[src/rtl/uart_cmd_pkg.sv]
// Shared types and constants for the UART command transmitter.
// FRAME_BITS follows UART_CMD_TX_PARITY_EN (11 with even parity, 10 without).
package uart_cmd_pkg;

  typedef enum logic [2:0] {
    IDLE   = 3'd0,
    START  = 3'd1,
    DATA   = 3'd2,
    PARITY = 3'd3,
    STOP   = 3'd4,
    GAP    = 3'd5
  } state_e;

  localparam logic [7:0] RF_WR_CMD   = 8'hAA;
  localparam logic [7:0] RF_RD_CMD   = 8'hBB;
  localparam logic [7:0] ALU_OP_CMD  = 8'hCC;
  localparam logic [7:0] ALU_NOP_CMD = 8'hDD;

  localparam logic [1:0] RF_WR_ARGS   = 2'd2;
  localparam logic [1:0] RF_RD_ARGS   = 2'd1;
  localparam logic [1:0] ALU_OP_ARGS  = 2'd3;
  localparam logic [1:0] ALU_NOP_ARGS = 2'd1;

`ifdef UART_CMD_TX_PARITY_EN
  localparam int FRAME_BITS = 11;
`else
  localparam int FRAME_BITS = 10;
`endif

  function automatic logic [1:0] expected_args(input logic [7:0] op);
    logic [1:0] n;
    case (op)
      RF_WR_CMD:   n = RF_WR_ARGS;
      RF_RD_CMD:   n = RF_RD_ARGS;
      ALU_OP_CMD:  n = ALU_OP_ARGS;
      ALU_NOP_CMD: n = ALU_NOP_ARGS;
      default:     n = 2'd0;
    endcase
    return n;
  endfunction

endpackage

[src/rtl/uart_byte_ser.sv]
// Serializes one byte as start / data LSB-first / [even parity] / stop, PRESCALE clocks per bit.
// Parity bit present only when UART_CMD_TX_PARITY_EN is defined.
module uart_byte_ser
  import uart_cmd_pkg::*;
#(
  parameter int DATA_WIDTH = 8,
  parameter int PRESCALE   = 32
) (
  input  logic                  clk_i,
  input  logic                  rst_i,
  input  logic                  start_i,
  input  logic [DATA_WIDTH-1:0] data_i,
  input  logic                  last_i,
  output logic                  tx_o,
  output logic                  done_o,
  output logic                  cmd_done_o
);

  localparam int CW = (PRESCALE > 1) ? $clog2(PRESCALE) : 1;
  localparam int BW = (DATA_WIDTH > 1) ? $clog2(DATA_WIDTH) : 1;
  localparam logic [CW-1:0] CNT_LAST = CW'(PRESCALE - 1);
  localparam logic [CW-1:0] CNT_PRE  = CW'(PRESCALE - 2);
  localparam logic [BW-1:0] BIT_LAST = BW'(DATA_WIDTH - 1);

`ifdef UART_CMD_TX_PARITY_EN
  function automatic logic even_parity(input logic [DATA_WIDTH-1:0] b);
    return ^b;
  endfunction

  logic par_q;
`endif

  state_e                state_q;
  logic [CW-1:0]         cnt_q;
  logic [BW-1:0]         bit_q;
  logic [DATA_WIDTH-1:0] shift_q;
  logic                  tx_q;
  logic                  done_q;
  logic                  cmd_done_q;
  logic                  last_q;
  logic                  cnt_end_s;

  assign cnt_end_s  = (cnt_q == CNT_LAST);
  assign tx_o       = tx_q;
  assign done_o     = done_q;
  assign cmd_done_o = cmd_done_q;

  always_ff @(posedge clk_i) begin
    if (rst_i) begin
      state_q    <= IDLE;
      cnt_q      <= '0;
      bit_q      <= '0;
      shift_q    <= '0;
      tx_q       <= 1'b1;
      done_q     <= 1'b0;
      cmd_done_q <= 1'b0;
      last_q     <= 1'b0;
`ifdef UART_CMD_TX_PARITY_EN
      par_q      <= 1'b0;
`endif
    end else begin
      done_q     <= 1'b0;
      cmd_done_q <= 1'b0;
      if (state_q != IDLE) begin
        cnt_q <= cnt_end_s ? '0 : cnt_q + CW'(1);
      end
      case (state_q)
        IDLE: begin
          if (start_i) begin
            state_q <= START;
            tx_q    <= 1'b0;
            shift_q <= data_i;
            last_q  <= last_i;
`ifdef UART_CMD_TX_PARITY_EN
            par_q   <= even_parity(data_i);
`endif
          end else begin
            tx_q <= 1'b1;
          end
        end
        START: begin
          if (cnt_end_s) begin
            state_q <= DATA;
            bit_q   <= '0;
            tx_q    <= shift_q[0];
            shift_q <= shift_q >> 1;
          end
        end
        DATA: begin
          if (cnt_end_s) begin
            if (bit_q == BIT_LAST) begin
`ifdef UART_CMD_TX_PARITY_EN
              state_q <= PARITY;
              tx_q    <= par_q;
`else
              state_q <= STOP;
              tx_q    <= 1'b1;
`endif
            end else begin
              bit_q   <= bit_q + BW'(1);
              tx_q    <= shift_q[0];
              shift_q <= shift_q >> 1;
            end
          end
        end
`ifdef UART_CMD_TX_PARITY_EN
        PARITY: begin
          if (cnt_end_s) begin
            state_q <= STOP;
            tx_q    <= 1'b1;
          end
        end
`endif
        STOP: begin
          // Flag the last clock of the stop bit so the sequencer can chain the next frame.
          if (cnt_q == CNT_PRE) begin
            done_q     <= 1'b1;
            cmd_done_q <= last_q;
          end
          if (cnt_end_s) begin
            if (start_i) begin
              state_q <= START;
              tx_q    <= 1'b0;
              shift_q <= data_i;
              last_q  <= last_i;
`ifdef UART_CMD_TX_PARITY_EN
              par_q   <= even_parity(data_i);
`endif
            end else begin
              state_q <= IDLE;
              tx_q    <= 1'b1;
            end
          end
        end
        default: begin
          state_q <= IDLE;
          tx_q    <= 1'b1;
        end
      endcase
    end
  end

endmodule

[src/rtl/uart_cmd_tx.sv]
// UART command transmitter: latches opcode + CMD_LEN args on handshake and sends them as frames.
// Define UART_CMD_TX_PARITY_EN to add an even parity bit to every frame.
module uart_cmd_tx
  import uart_cmd_pkg::*;
#(
  parameter int DATA_WIDTH = 8,
  parameter int PRESCALE   = 32,
  parameter int GAP_BITS   = 0
) (
  input  logic                  CLK,
  input  logic                  RST,
  input  logic                  CMD_VALID,
  output logic                  CMD_READY,
  input  logic [DATA_WIDTH-1:0] CMD_OP,
  input  logic [DATA_WIDTH-1:0] CMD_ARG0,
  input  logic [DATA_WIDTH-1:0] CMD_ARG1,
  input  logic [DATA_WIDTH-1:0] CMD_ARG2,
  input  logic [1:0]            CMD_LEN,
  output logic                  TX_OUT,
  output logic                  BUSY,
  output logic                  CMD_DONE
);

  localparam bit NO_GAP   = (GAP_BITS == 0);
  localparam int GAP_CLKS = (GAP_BITS > 0) ? GAP_BITS * PRESCALE : 1;
  localparam int GAP_CW   = $clog2(GAP_CLKS + 1);
  localparam logic [GAP_CW-1:0] GAP_LAST = GAP_CW'(GAP_CLKS - 1);

  state_e                state_q;
  logic [DATA_WIDTH-1:0] op_q, arg0_q, arg1_q, arg2_q;
  logic [1:0]            len_q;
  logic [1:0]            byte_idx_q;
  logic [GAP_CW-1:0]     gap_cnt_q;
  logic                  start_q;
  logic                  ready_q;
  logic                  busy_q;

  logic [1:0]            sel_s;
  logic [DATA_WIDTH-1:0] byte_s;
  logic                  more_s;
  logic                  gap_end_s;
  logic                  ser_start_s;
  logic                  ser_done_s;

  // byte_idx_q is the frame in flight; the byte to load next is idx+1 except for the opcode.
  always_comb begin
    sel_s       = start_q ? 2'd0 : byte_idx_q + 2'd1;
    byte_s      = op_q;
    case (sel_s)
      2'd0:    byte_s = op_q;
      2'd1:    byte_s = arg0_q;
      2'd2:    byte_s = arg1_q;
      2'd3:    byte_s = arg2_q;
      default: byte_s = op_q;
    endcase
    more_s      = (byte_idx_q != len_q);
    gap_end_s   = (gap_cnt_q == GAP_LAST);
    ser_start_s = start_q
                | ((state_q == START) && ser_done_s && more_s && NO_GAP)
                | ((state_q == GAP) && gap_end_s);
  end

  always_ff @(posedge CLK) begin
    if (RST) begin
      state_q    <= IDLE;
      op_q       <= '0;
      arg0_q     <= '0;
      arg1_q     <= '0;
      arg2_q     <= '0;
      len_q      <= 2'd0;
      byte_idx_q <= 2'd0;
      gap_cnt_q  <= '0;
      start_q    <= 1'b0;
      ready_q    <= 1'b0;
      busy_q     <= 1'b0;
    end else begin
      start_q <= 1'b0;
      case (state_q)
        IDLE: begin
          if (CMD_VALID && ready_q) begin
            op_q       <= CMD_OP;
            arg0_q     <= CMD_ARG0;
            arg1_q     <= CMD_ARG1;
            arg2_q     <= CMD_ARG2;
            len_q      <= CMD_LEN;
            byte_idx_q <= 2'd0;
            start_q    <= 1'b1;
            state_q    <= START;
            ready_q    <= 1'b0;
            busy_q     <= 1'b1;
          end else begin
            ready_q <= 1'b1;
            busy_q  <= 1'b0;
          end
        end
        START: begin
          if (ser_done_s) begin
            if (!more_s) begin
              state_q    <= IDLE;
              byte_idx_q <= 2'd0;
              ready_q    <= 1'b1;
              busy_q     <= 1'b0;
            end else if (NO_GAP) begin
              byte_idx_q <= byte_idx_q + 2'd1;
            end else begin
              state_q   <= GAP;
              gap_cnt_q <= '0;
            end
          end
        end
        GAP: begin
          if (gap_end_s) begin
            gap_cnt_q  <= '0;
            byte_idx_q <= byte_idx_q + 2'd1;
            state_q    <= START;
          end else begin
            gap_cnt_q <= gap_cnt_q + GAP_CW'(1);
          end
        end
        default: begin
          state_q <= IDLE;
          busy_q  <= 1'b0;
          ready_q <= 1'b0;
        end
      endcase
    end
  end

  uart_byte_ser #(
    .DATA_WIDTH(DATA_WIDTH),
    .PRESCALE  (PRESCALE)
  ) u_ser (
    .clk_i     (CLK),
    .rst_i     (RST),
    .start_i   (ser_start_s),
    .data_i    (byte_s),
    .last_i    (sel_s == len_q),
    .tx_o      (TX_OUT),
    .done_o    (ser_done_s),
    .cmd_done_o(CMD_DONE)
  );

  assign CMD_READY = ready_q;
  assign BUSY      = busy_q;

endmodule

[config.mk]
export PLATFORM = ihp-sg13g2
export DESIGN_NAME = uart_cmd_tx
export DESIGN_NICKNAME = d
export VERILOG_FILES = /design/src/rtl/uart_cmd_pkg.sv /design/src/rtl/uart_byte_ser.sv /design/src/rtl/uart_cmd_tx.sv
export SDC_FILE = /design/constraint.sdc
export NUM_CORES = 1
export LEC_CHECK = 0
export BUFFER_PORTS_ARGS = -buffer_cell sg13g2_buf_4
export CAP_MARGIN = 25
export CELL_PAD_IN_SITES_DETAIL_PLACEMENT = 0
export CELL_PAD_IN_SITES_GLOBAL_PLACEMENT = 1
export CORE_MARGIN = 30
export CORE_UTILIZATION = 30
export CTS_BUF_LIST = sg13g2_buf_2
export CTS_CLUSTER_DIAMETER = 120
export DETAILED_ROUTE_END_ITERATION = 8
export GPL_TIMING_DRIVEN = 0
export PLACE_DENSITY = 0.65
export SLEW_MARGIN = 20
export SYNTH_ARGS = -nofsm -noshare
export SYNTH_HDL_FRONTEND = slang
export SYNTH_HIERARCHICAL = 1
export SYNTH_SLANG_ARGS = --single-unit
[constraint.sdc]
create_clock -name CLK -period 1.63 [get_ports CLK]
set_clock_uncertainty 0.15 [all_clocks]
set_input_delay 0.326 -clock CLK [delete_from_list [all_inputs] [get_ports CLK]]
set_output_delay 0.326 -clock CLK [all_outputs]
set_load 0.1 [all_outputs]
# Word-level counts from Yosys, hierarchy flattened
# Cells that the tools add are included.
# totals
elab_cells,126
input_bits,37
register_bits,66
# classes
mux,49
n_reduce_logical,24
n_eq_ne,23
add_sub_neg,4
bitwise_logic,7
# op_table
operator,n
$pmux 8 s4,2
$mux 8,5
$mux 3,12
$mux 1,16
$pmux 3 s4,1
$reduce_and 4->1,3
$eq 5x5->1 const B,2
$mux 2,5
$ne 2x1->1 const B,5
$ne 2x2->1 const B,5
$reduce_and 5->1,2
$eq 3x3->1 const B,3
$pmux 3 s3,1
$eq 3x1->1 const B,2
$logic_not 3->1,2
$pmux 1 s3,2
$pmux 2 s3,1
$pmux 3 s2,1
$reduce_and 3->1,2
$reduce_bool 3->1,2
$add 5x1->5 const B,1
$mux 5,1
$not 1->1,5
$eq 2x2->1 const B,2
other kinds (17),24

# Longest topological paths before layout
# Gate-level depths: netlist of the first run.
# logic_depth
word_depth,8
depth_mapped,9
ltp_nobuf,7

# Hierarchy
# The synthesis of the first run kept the hierarchy.
# modules_own_cells
mod,area_per_inst_um2,n_inst,cells_per_inst
uart_cmd_tx,3543.7,1,201
uart_byte_ser,2527.5,1,149

# Worst setup path before layout of the first run
# No wires, ideal clock.
# synth_timing
path_type,reg2reg
start,register byte_idx_q[1]
end,register u_ser.shift_q[7]
t_required_ps,1358
path_stages_with_launch,10
t_arrival_ps,1154
synth_period_minus_slack_ps,1426
path_slack_ps,204
setup_ps,122
cell_sequence,dfrbpq_1 buf_8 xnor2_1 a21oi_1 or2_1 nand2b_1 nor2_1 a221oi_1 buf_4 mux2_1
# synth_between
elab_chain_cells,7
elab_cells_between_ends,14
# synth_lines
item,line,rtl
start: declaration,uart_cmd_tx.sv:32,logic [1:0] byte_idx_q;
start signal: assignment,uart_cmd_tx.sv:104,byte_idx_q <= byte_idx_q + 2'd1;
start signal: assignment,uart_cmd_tx.sv:114,byte_idx_q <= byte_idx_q + 2'd1;
$ne 2x2->1 *,uart_cmd_tx.sv:56,more_s = (byte_idx_q != len_q);
$logic_and 1x1->1 *,uart_cmd_tx.sv:59,| ((state_q == START) && ser_done_s && more_s && NO_GAP)
$or 1x1->1 *,uart_cmd_tx.sv:59,
$or 1x1->1 *,uart_cmd_tx.sv:60,| ((state_q == GAP) && gap_end_s);
net ser_start_s,uart_cmd_tx.sv:42,logic ser_start_s;
$mux 8 *,"uart_byte_ser.sv:69, uart_byte_ser.sv:121",
$mux 8,uart_byte_ser.sv:120,if (cnt_end_s) begin
$pmux 8 s4 *,uart_byte_ser.sv:67,case (state_q)
end signal: assignment,uart_byte_ser.sv:72,shift_q <= data_i;
end signal: assignment,uart_byte_ser.sv:86,shift_q <= shift_q >> 1;
end signal: assignment,uart_byte_ser.sv:124,shift_q <= data_i;
end: declaration,uart_byte_ser.sv:36,logic [DATA_WIDTH-1:0] shift_q;
# The timed path passes the listed nets; every way through them passes the cells marked *. The select of a mux whose other input is x is not followed.
# A chain may end at the register's enable or synchronous reset.

# Worst setup path after layout of the first run
# layout_timing
start,register byte_idx_q[0]
end,register u_ser.shift_q[7]
# The elaborated chain is that of the path after synthesis.

==> results.sh, run 1 <==
export IMPL_status="finished, violations left"
export IMPL_failed_checks="max-fanout violations"
export IMPL_clock_latency_ps=320
export IMPL_htree_levels=4
export IMPL_grt_pass1_wl_mm=19.7
export IMPL_mappedNetlistArea_sq_um=6070
export IMPL_power_density_nw_per_um2=378
export IMPL_dp_slack_ps=-243
export IMPL_fp_dieW_microns=202
export IMPL_nWellTaps=0
export IMPL_drtAntennaViolNets=0
export IMPL_leakagePower_nw=778
export IMPL_worst_slew_margin_rel_pct=82.8
export IMPL_worst_hold_slack_ps=43.8
export IMPL_synth_seq_cells=63
export IMPL_postLayoutCellArea_sq_um=8080
export IMPL_wl_metal4_microns=148
export IMPL_vias=2908
export IMPL_core_sq_um=19800
export IMPL_die_height_microns=202
export IMPL_numClockSinks=63
export IMPL_portBuffers=40
export IMPL_fillerInstances=1241
export IMPL_hp_class="primary input to flip-flop"
export IMPL_hold_violations=0
export IMPL_final_nets=571
export IMPL_ys_warn_count=4
export IMPL_antenna_found_initial=0
export IMPL_syn_avg_cell_area_sq_um=17.4
export IMPL_fin_crit_sh_pct=97.4
export IMPL_ys_types=31
export IMPL_n_antenna_cell=0
export IMPL_finalSetupTns_ps=0
export IMPL_max_freq_mhz=630
export IMPL_drtIter0Drc=93
export IMPL_cts_tree="built"
export IMPL_pin_count=41
export IMPL_synthCells=350
export IMPL_top_usage_layer="Metal2"
export IMPL_layout_common_cells="dfrbpq_1 (63), tiehi (63), inv_1 (48)"
export IMPL_worst_ep_required_time_ps=1670
export IMPL_final_util_pct=40.8
export IMPL_rsz0062_at_grt="true"
export IMPL_dieArea_sq_um=40900
export IMPL_cp_arrival_ps=1630
export IMPL_clk_path_buf_depth=2
export IMPL_rows=37
export IMPL_drv_slew=0
export IMPL_use_metal2_pct=10.3
export IMPL_ys_seq_area_share_pct=50.8
export IMPL_cts_buffers=17
export IMPL_grt_max_degree=17
export IMPL_grt_overflow_total=0
export IMPL_place_area_sq_um=7260
export IMPL_drt_wl_total_mm=12.8
export IMPL_first_pass_iters=4
export IMPL_dpl_hpwl_mm=9.84
export IMPL_start_util_pct=30.7
export IMPL_cp_max_fo=8
export IMPL_gr_usage_all_layers_pct=4.24
export IMPL_cts_root_buf="buf_2"
export IMPL_drt_vias_per_instance=5.46
export IMPL_drive_gt1_share_pct=15.6
export IMPL_gp_congestion=0.502
export IMPL_finalWorstSetupSlack_ps=43.1
export IMPL_start_kind="flip-flop"
export IMPL_grt_pass1_vias=2937
export IMPL_drt_metal2_wl_mm=6.97
export IMPL_drv_fanout=1
export IMPL_path_class="flip-flop to flip-flop"
export IMPL_drc=0
export IMPL_wl_metal3_mm=5.66
export IMPL_path_clk_slew_ps=50
export IMPL_worst_slew_pin_slew_ps=431
export IMPL_vdd_drop_max_uv=4220
export IMPL_use_metal4_pct=0
export IMPL_wire_per_inst_microns=24.0
export IMPL_area_growth_synth_to_final_pct=33.0
export IMPL_post_route_min_period_ps=1590
export IMPL_setup_viol=0
export IMPL_maxCapViolCount=0
export IMPL_metal3_usage_pct=6.99
export IMPL_end_kind="flip-flop"
## state kept, by name, indices dropped and copies added, names as in the netlist, 3 cells and up
register       cells
op_q               8
arg2_q             8
u_ser/bit_q        3
u_ser/cnt_q        5
u_ser/state_q      3
arg1_q             8
u_ser/shift_q      8
arg0_q             8
## critical path: stages, from the launching register on
cell      delay (ps)
dfrbpq_1         270
xnor2_1          180
a21oi_2           90
or2_1            130
nand2b_1          80
nor2_2            60
a221oi_1         150
buf_4            180
mux2_1           180
## synth_stat cells (all sizes together)
cell / count / area share (%)
nand4: 4 / 0.72
nor3: 11 / 1.6
a22oi: 43 / 7.7
mux2: 17 / 5.1
dfrbpq: 63 / 51
nand3b: 3 / 0.63
nand3: 14 / 2.1
and3: 2 / 0.42
nor4: 4 / 1.1
buf: 23 / 6.6
a21o: 1 / 0.21
or2: 2 / 0.30
tiehi: 2 / 0.24
a221oi: 4 / 0.96
xnor2: 4 / 0.96
nor2: 14 / 1.7
o21ai: 23 / 3.4
and2: 6 / 0.90
nand2: 11 / 1.3
or3: 2 / 0.42
inv: 48 / 4.8
dlygate4sd1: 1 / 0.24
xor2: 6 / 1.4
and4: 1 / 0.24
a21oi: 24 / 3.6
nor2b: 8 / 1.2
nand2b: 9 / 1.3
## metrics by stage
stage	power, mW	std cells
2_1_floorplan	2.37	411
3_3_place_gp	2.46	451
3_5_place_dp	2.47	473
4_1_cts	3.03	496
5_1_grt	3.17	533
6_report	3.05	533
## cell type report
cell class              instances  area, sq um  share of cell area, %
flip-flops and latches         63         3090                   38.2
multi-input cells             213         2280                   28.2
repair buffers                105         1400                   17.3
tie cells                      63          457                   5.66
plain buffers                  23          408                   5.06
inverters                      48          290                   3.59
clock buffers                  17          154                   1.91
clock inverters                 1         5.44                 0.0674
## report_power, final
| part | total, mW | switching, mW | internal (mW) |
|---|---|---|---|
| Clock | 0.554 | 0.350 | 0.204 |
| Combinational | 0.324 | 0.149 | 0.175 |
| Sequential | 2.17 | 0.0242 | 2.15 |
| Total | 3.05 | 0.523 | 2.53 |
## routing by layer
layer	share of wire (%)	vias to the layer above
Metal4	1.2	0
Metal1	-	1565
Metal3	44	29
Metal2	55	1314
Metal5	0	-
## kinds of logic (layout without fill, tap and decap cells)
group	count (synthesis)	count (layout)	synth area share (%)
muxes	17	17	5.08
AOI/OAI and AO/OA	95	95	15.9
DFF	63	63	50.8
other	2	63	0.239
buffers and inverters	72	194	11.6
and+or+nand+nor	91	91	14.0
xor gates and xnor gates	10	10	2.39
## worst paths after layout
check	from	end	slack [ps]	cells after the start
worst min-delay path	CMD_OP[2]	op_q[2]	40	3
worst max-delay path	byte_idx_q[0]	u_ser/shift_q[7]	40	8
worst min register to register	u_ser/last_q	u_ser/cmd_done_o	150	1
worst max register to register	byte_idx_q[0]	u_ser/shift_q[7]	40	8
## repair_timing
| item | 4_1_cts | 5_1_grt |
|---|---|---|
| setup endpoints to repair | 25 | 27 |
| hold buffers | 2 | 29 |
| pin swaps | 2 | 4 |
| cloned | 0 | 0 |
| gates resized for setup | 9 | 4 |
| setup buffers | 3 | 9 |
| endpoints found under the hold margin | 2 | 30 |
Note: power is estimated with default switching activity, not from simulation.
==> inputs of run 2 (changes only) <==
--- a/config.mk
+++ b/config.mk
@@ -10,12 +10,12 @@
 export CELL_PAD_IN_SITES_DETAIL_PLACEMENT = 0
 export CELL_PAD_IN_SITES_GLOBAL_PLACEMENT = 1
 export CORE_MARGIN = 30
-export CORE_UTILIZATION = 30
+export CORE_UTILIZATION = 48
 export CTS_BUF_LIST = sg13g2_buf_2
 export CTS_CLUSTER_DIAMETER = 120
 export DETAILED_ROUTE_END_ITERATION = 8
 export GPL_TIMING_DRIVEN = 0
-export PLACE_DENSITY = 0.65
+export PLACE_DENSITY = 0.93
 export SLEW_MARGIN = 20
 export SYNTH_ARGS = -nofsm -noshare
 export SYNTH_HDL_FRONTEND = slang
==> run 2 against run 1 <==
The flow still finishes with violations (max-fanout violations). Final area decreased by 2.0%. Critical path depth increased by 1. Flip-flop and latch count unchanged. Power shrank 0.64%. Sequential power is essentially flat. Critical endpoint is now u_ser/shift_q[2]. Largest cell class unchanged. Highest routed layer unchanged.
==> results.sh, run 2 (synthesis gave the netlist of run 1 again) <==
export IMPL_hp_class="primary input to flip-flop"
export IMPL_leakagePower_nw=325
export IMPL_crit_family="compound AO/OA/AOI/OAI gates"
export IMPL_setup_viol=0
export IMPL_start_kind="flip-flop"
export IMPL_worst_slew_pin_slew_ps=337
export IMPL_dp_slack_ps=-188
export IMPL_cts_buffers=17
export IMPL_gp_congestion=0.513
export IMPL_grt_overflow_total=0
export IMPL_fin_crit_sh_pct=96.7
export IMPL_grt_pass1_vias=2884
export IMPL_fp_dieW_microns=172
export IMPL_postLayoutCellArea_sq_um=7910
export IMPL_gr_usage_all_layers_pct=5.61
export IMPL_start_util_pct=49.5
export IMPL_drc=0
export IMPL_cp_max_fo=8
export IMPL_power_density_nw_per_um2=383
export IMPL_p_int_mw=2.52
export IMPL_critical_path_buf_inv_count=2
export IMPL_drt_wl_total_mm=12.3
export IMPL_status="finished, violations left"
export IMPL_place_area_sq_um=7260
export IMPL_failed_checks="max-fanout violations"
export IMPL_dieArea_sq_um=29700
export IMPL_path_class="flip-flop to flip-flop"
export IMPL_fillerInstances=594
export IMPL_maxCapViolCount=0
export IMPL_seqCellArea_sq_um=3090
export IMPL_clock_latency_ps=320
export IMPL_rows=29
export IMPL_drtAntennaViolNets=0
export IMPL_worst_ep_required_time_ps=1680
export IMPL_grt_pass1_wl_mm=18.5
export IMPL_drtIter0Drc=215
export IMPL_drv_slew=0
export IMPL_portBuffers=40
export IMPL_slowest_stage="dfrbpq_1"
export IMPL_final_common_cell="tiehi"
export IMPL_path_clk_slew_ps=60
export IMPL_numClockSinks=63
export IMPL_use_metal4_pct=0
export IMPL_metal3_usage_pct=9.00
export IMPL_first_pass_iters=4
export IMPL_finalSetupTns_ps=0
export IMPL_post_route_min_period_ps=1580
export IMPL_multi_input_area_sq_um=2270
export IMPL_n_antenna_cell=0
export IMPL_vias=2984
export IMPL_final_nets=562
export IMPL_drive_gt1_share_pct=16.2
export IMPL_drv_fanout=1
export IMPL_pin_count=41
export IMPL_cp_arrival_ps=1630
export IMPL_core_sq_um=12300
export IMPL_worstPathCellList="buf_8 -> xnor2_1 -> a21oi_2 -> or2_1 -> nand2b_1 -> nor2_1 -> a221oi_1 -> buf_4 -> mux2_1"
export IMPL_wire_per_inst_microns=23.6
export IMPL_max_freq_mhz=634
export IMPL_netSwitchingPower_mw=0.511
export IMPL_cts_tree="built"
export IMPL_nWellTaps=0
export IMPL_drt_vias_per_instance=5.69
export IMPL_p_comb_share_pct=10.4
export IMPL_power_frac_seq_pct=71.7
export IMPL_swShare_pct=16.9
export IMPL_htree_levels=4
export IMPL_cts_root_buf="buf_2"
export IMPL_top_usage_layer="Metal2"
export IMPL_clk_path_buf_depth=2
export IMPL_dpl_hpwl_mm=9.14
export IMPL_finalWorstSetupSlack_ps=53.7
export IMPL_hold_violations=0
export IMPL_die_height_microns=172
export IMPL_use_metal2_pct=14.0
export IMPL_end_kind="flip-flop"
export IMPL_layout_common_cells="tiehi (63), dfrbpq_1 (61), inv_1 (48)"
export IMPL_grt_max_degree=17
export IMPL_critPathMaxStageDelay_ps=200
export IMPL_clkPwrFrac_pct=17.9
export IMPL_worst_slew_margin_rel_pct=86.6
export IMPL_vdd_drop_max_uv=3310
export IMPL_antenna_found_initial=0
export IMPL_area_growth_synth_to_final_pct=30.3
[run 2: cell count changes in the layout (fill, tap and decap cells not counted), sizes merged]
cell         before  now
buf             113  110
dlygate4sd3      31   25
[run 2: timing repair]
action	in CTS	in global routing
setup buffers	0	8
hold endpoints to repair	2	24
pin swaps	0	4
gates resized for setup	4	5
hold buffers	1	24
endpoints found under the setup margin	28	26
[run 2: metrics by stage]
step | hold WS (ps) | power [mW] | util [%] | std cells
after global placement | 120 | 2.45 | 57.9 | 451
after global routing | 0.514 | 3.13 | 64.5 | 524
final | 37.2 | 3.03 | 64.5 | 524
after detailed placement | 121 | 2.47 | 59.2 | 473
after CTS | 7.32 | 3.00 | 60.7 | 492
after floorplan | 106 | 2.37 | - | 411
[run 2: final cells by class]
class / count / area share [%]
Buffer: 24 / 5.27
Timing Repair Buffer: 95 / 15.5
Sequential cell: 63 / 39.1
Clock buffer: 17 / 1.95
Multi-Input combinational cell: 213 / 28.7
Clock inverter: 1 / 0.0688
Tie cell: 63 / 5.78
Inverter: 48 / 3.67
[run 2: worst paths after layout]
| check | from | endpoint | slack, ps | cells past startpoint |
|---|---|---|---|---|
| max reg2reg | byte_idx_q[1] | u_ser/shift_q[2] | 50 | 9 |
| min reg2reg | u_ser/last_q | u_ser/cmd_done_o | 140 | 1 |
| min | CMD_OP[2] | op_q[2] | 40 | 3 |
| max | byte_idx_q[1] | u_ser/shift_q[2] | 50 | 9 |
[run 2: power by group through the flow]
stage	sequential, mW	combinational, mW	clock, mW
3_5_place_dp	2.20	0.264	0
2_1_floorplan	2.21	0.151	0
3_3_place_gp	2.20	0.251	0
4_1_cts	2.17	0.267	0.563
5_1_grt	2.17	0.341	0.621
6_report	2.17	0.315	0.543
[run 2: per-layer routing]
layer | routed length (microns) | vias up
Metal1 | - | 1543
Metal2 | 6200 | 1320
Metal3 | 5340 | 121
Metal4 | 810 | 0
Metal5 | 0 | -
[run 2: worst reg2reg max path: stages (launching register included)]
cell and delay [ps]:
dfrbpq_1 200, buf_8 80, xnor2_1 140, a21oi_2 110, or2_1 130, nand2b_1 60, nor2_1 60, a221oi_1 180
buf_4 180, mux2_1 180
==> inputs of run 3 (changes only) <==
--- a/config.mk
+++ b/config.mk
@@ -7,7 +7,7 @@
 export LEC_CHECK = 0
 export BUFFER_PORTS_ARGS = -buffer_cell sg13g2_buf_4
 export CAP_MARGIN = 25
-export CELL_PAD_IN_SITES_DETAIL_PLACEMENT = 0
+export CELL_PAD_IN_SITES_DETAIL_PLACEMENT = 1
 export CELL_PAD_IN_SITES_GLOBAL_PLACEMENT = 1
 export CORE_MARGIN = 30
 export CORE_UTILIZATION = 48
@@ -15,7 +15,7 @@
 export CTS_CLUSTER_DIAMETER = 120
 export DETAILED_ROUTE_END_ITERATION = 8
 export GPL_TIMING_DRIVEN = 0
-export PLACE_DENSITY = 0.93
+export PLACE_DENSITY_LB_ADDON = 0.08
 export SLEW_MARGIN = 20
 export SYNTH_ARGS = -nofsm -noshare
 export SYNTH_HDL_FRONTEND = slang
==> run 3 against run 2 <==
The flow still finishes with violations (max-fanout violations). Hold slack got worse by 13 ps. Register-to-register slack about the same. Final area decreased by 1.0%. Final cell count decreased by 1.3%. Utilization decreased by 0.65 points. Largest power group unchanged.
==> results.sh, run 3 (synthesis gave the netlist of run 1 again) <==
export IMPL_status="finished, violations left"
export IMPL_failed_checks="max-fanout violations"
export IMPL_numClockSinks=63
export IMPL_end_kind="flip-flop"
export IMPL_grt_pass1_wl_mm=20.3
export IMPL_finalWorstSetupSlack_ps=54.2
export IMPL_cts_buffers=17
export IMPL_path_clk_slew_ps=60
export IMPL_max_freq_mhz=635
export IMPL_clkPwrFrac_pct=18.3
export IMPL_worst_slew_margin_rel_pct=84.8
export IMPL_maxCapViolCount=0
export IMPL_vdd_drop_max_uv=3740
export IMPL_n_antenna_cell=0
export IMPL_nWellTaps=0
export IMPL_setup_viol=0
export IMPL_seqCellArea_sq_um=3090
export IMPL_clk_path_buf_depth=2
export IMPL_first_pass_iters=4
export IMPL_drtAntennaViolNets=0
export IMPL_drt_vias_per_instance=5.72
export IMPL_drt_wl_total_mm=13.7
export IMPL_grt_max_degree=17
export IMPL_final_common_cell="tiehi"
export IMPL_cp_max_fo=8
export IMPL_hp_class="primary input to flip-flop"
export IMPL_fp_dieW_microns=172
export IMPL_dieArea_sq_um=29700
export IMPL_drtIter0Drc=119
export IMPL_worst_ep_required_time_ps=1680
export IMPL_worst_slew_pin_slew_ps=381
export IMPL_p_int_mw=2.51
export IMPL_dp_slack_ps=-218
export IMPL_dpl_hpwl_mm=10.3
export IMPL_final_nets=555
export IMPL_dp_cells=473
export IMPL_fillerInstances=786
export IMPL_place_area_sq_um=7260
export IMPL_portBuffers=40
export IMPL_core_sq_um=12300
export IMPL_layout_common_cells="tiehi (63), dfrbpq_1 (61), inv_1 (48)"
export IMPL_cp_arrival_ps=1630
export IMPL_antenna_found_initial=0
export IMPL_drc=0
export IMPL_fin_crit_sh_pct=96.7
export IMPL_vias=2959
export IMPL_rows=29
export IMPL_drv_slew=0
export IMPL_critPathLaunch="byte_idx_q[1]"
export IMPL_grt_pass1_vias=3056
export IMPL_rr_startpoint="byte_idx_q[1]"
export IMPL_wire_per_inst_microns=26.4
export IMPL_multi_input_area_sq_um=2280
export IMPL_post_route_min_period_ps=1580
export IMPL_drive_gt1_share_pct=17.0
export IMPL_hold_violations=0
export IMPL_gp_congestion=0.501
export IMPL_postLayoutCellArea_sq_um=7830
export IMPL_final_util_pct=63.9
export IMPL_gr_usage_all_layers_pct=6.25
export IMPL_power_frac_seq_pct=71.5
export IMPL_rsz0062_at_grt="true"
export IMPL_cts_root_buf="buf_2"
export IMPL_drv_fanout=1
export IMPL_pin_count=41
export IMPL_clock_latency_ps=330
export IMPL_leakagePower_nw=277
export IMPL_hp_start="CMD_ARG2[7]"
export IMPL_p_comb_share_pct=10.2
export IMPL_start_util_pct=49.5
export IMPL_power_density_nw_per_um2=388
export IMPL_netSwitchingPower_mw=0.528
export IMPL_start_kind="flip-flop"
export IMPL_swShare_pct=17.4
export IMPL_area_growth_synth_to_final_pct=29.0
export IMPL_grt_overflow_total=0
export IMPL_path_class="flip-flop to flip-flop"
export IMPL_cts_tree="built"
export IMPL_final_cells=517
export IMPL_htree_levels=4
export IMPL_die_height_microns=172
## run 3: area by class of cell
class / count / area share (%)
flip-flops and latches: 63 / 39.4
clock buffers: 17 / 1.97
inverters: 48 / 3.71
clock inverters: 1 / 0.0695
multi-input cells: 213 / 29.1
tie cells: 63 / 5.84
plain buffers: 24 / 5.33
repair buffers: 88 / 14.5
## run 3: final timing paths
check                           to  slack (ps)  cells after the start
setup / recovery  u_ser/shift_q[2]          50                      9
hold / removal           arg2_q[7]          20                      3
setup reg to reg  u_ser/shift_q[2]          50                      9
hold reg to reg   u_ser/cmd_done_o         140                      1
## run 3: layer usage
metal	wire, microns	global-route usage [%]
Metal5	13	0
Metal4	391	0.0767
Metal3	5790	9.78
Metal2	7460	15.8
## run 3: what timing repair did
action | CTS | global route
pin swaps | 1 | 3
resized for setup | 8 | 8
setup endpoints to repair | 28 | 24
setup buffers | 0 | 7
hold endpoints to repair | 0 | 21
hold buffers | 0 | 19
## run 3: worst max-delay path: stages, from the launching register on
cell and delay (ps):
dfrbpq_1 200, buf_8 80, xnor2_1 130, a21oi_2 100, or2_1 130, nand2b_1 80
nor2_2 50, a221oi_1 180, buf_4 180, mux2_1 180
## run 3: power by group through the flow
stage	Sequential (mW)	Combinational, mW	Clock [mW]
floorplan	2.21	0.151	0
global placement	2.20	0.254	0
detailed placement	2.21	0.270	0
CTS	2.17	0.272	0.562
global route	2.17	0.339	0.620
finish	2.17	0.311	0.555
## run 3: stage by stage
stage               hold WS [ps]  TNS, ps  power (mW)
floorplan                    106        0        2.37
global placement             120     -153        2.46
global route               -16.8     -168        3.13
detailed placement           126    -5190        2.48
finish                      24.6        0        3.04
CTS                         4.84        0        3.01
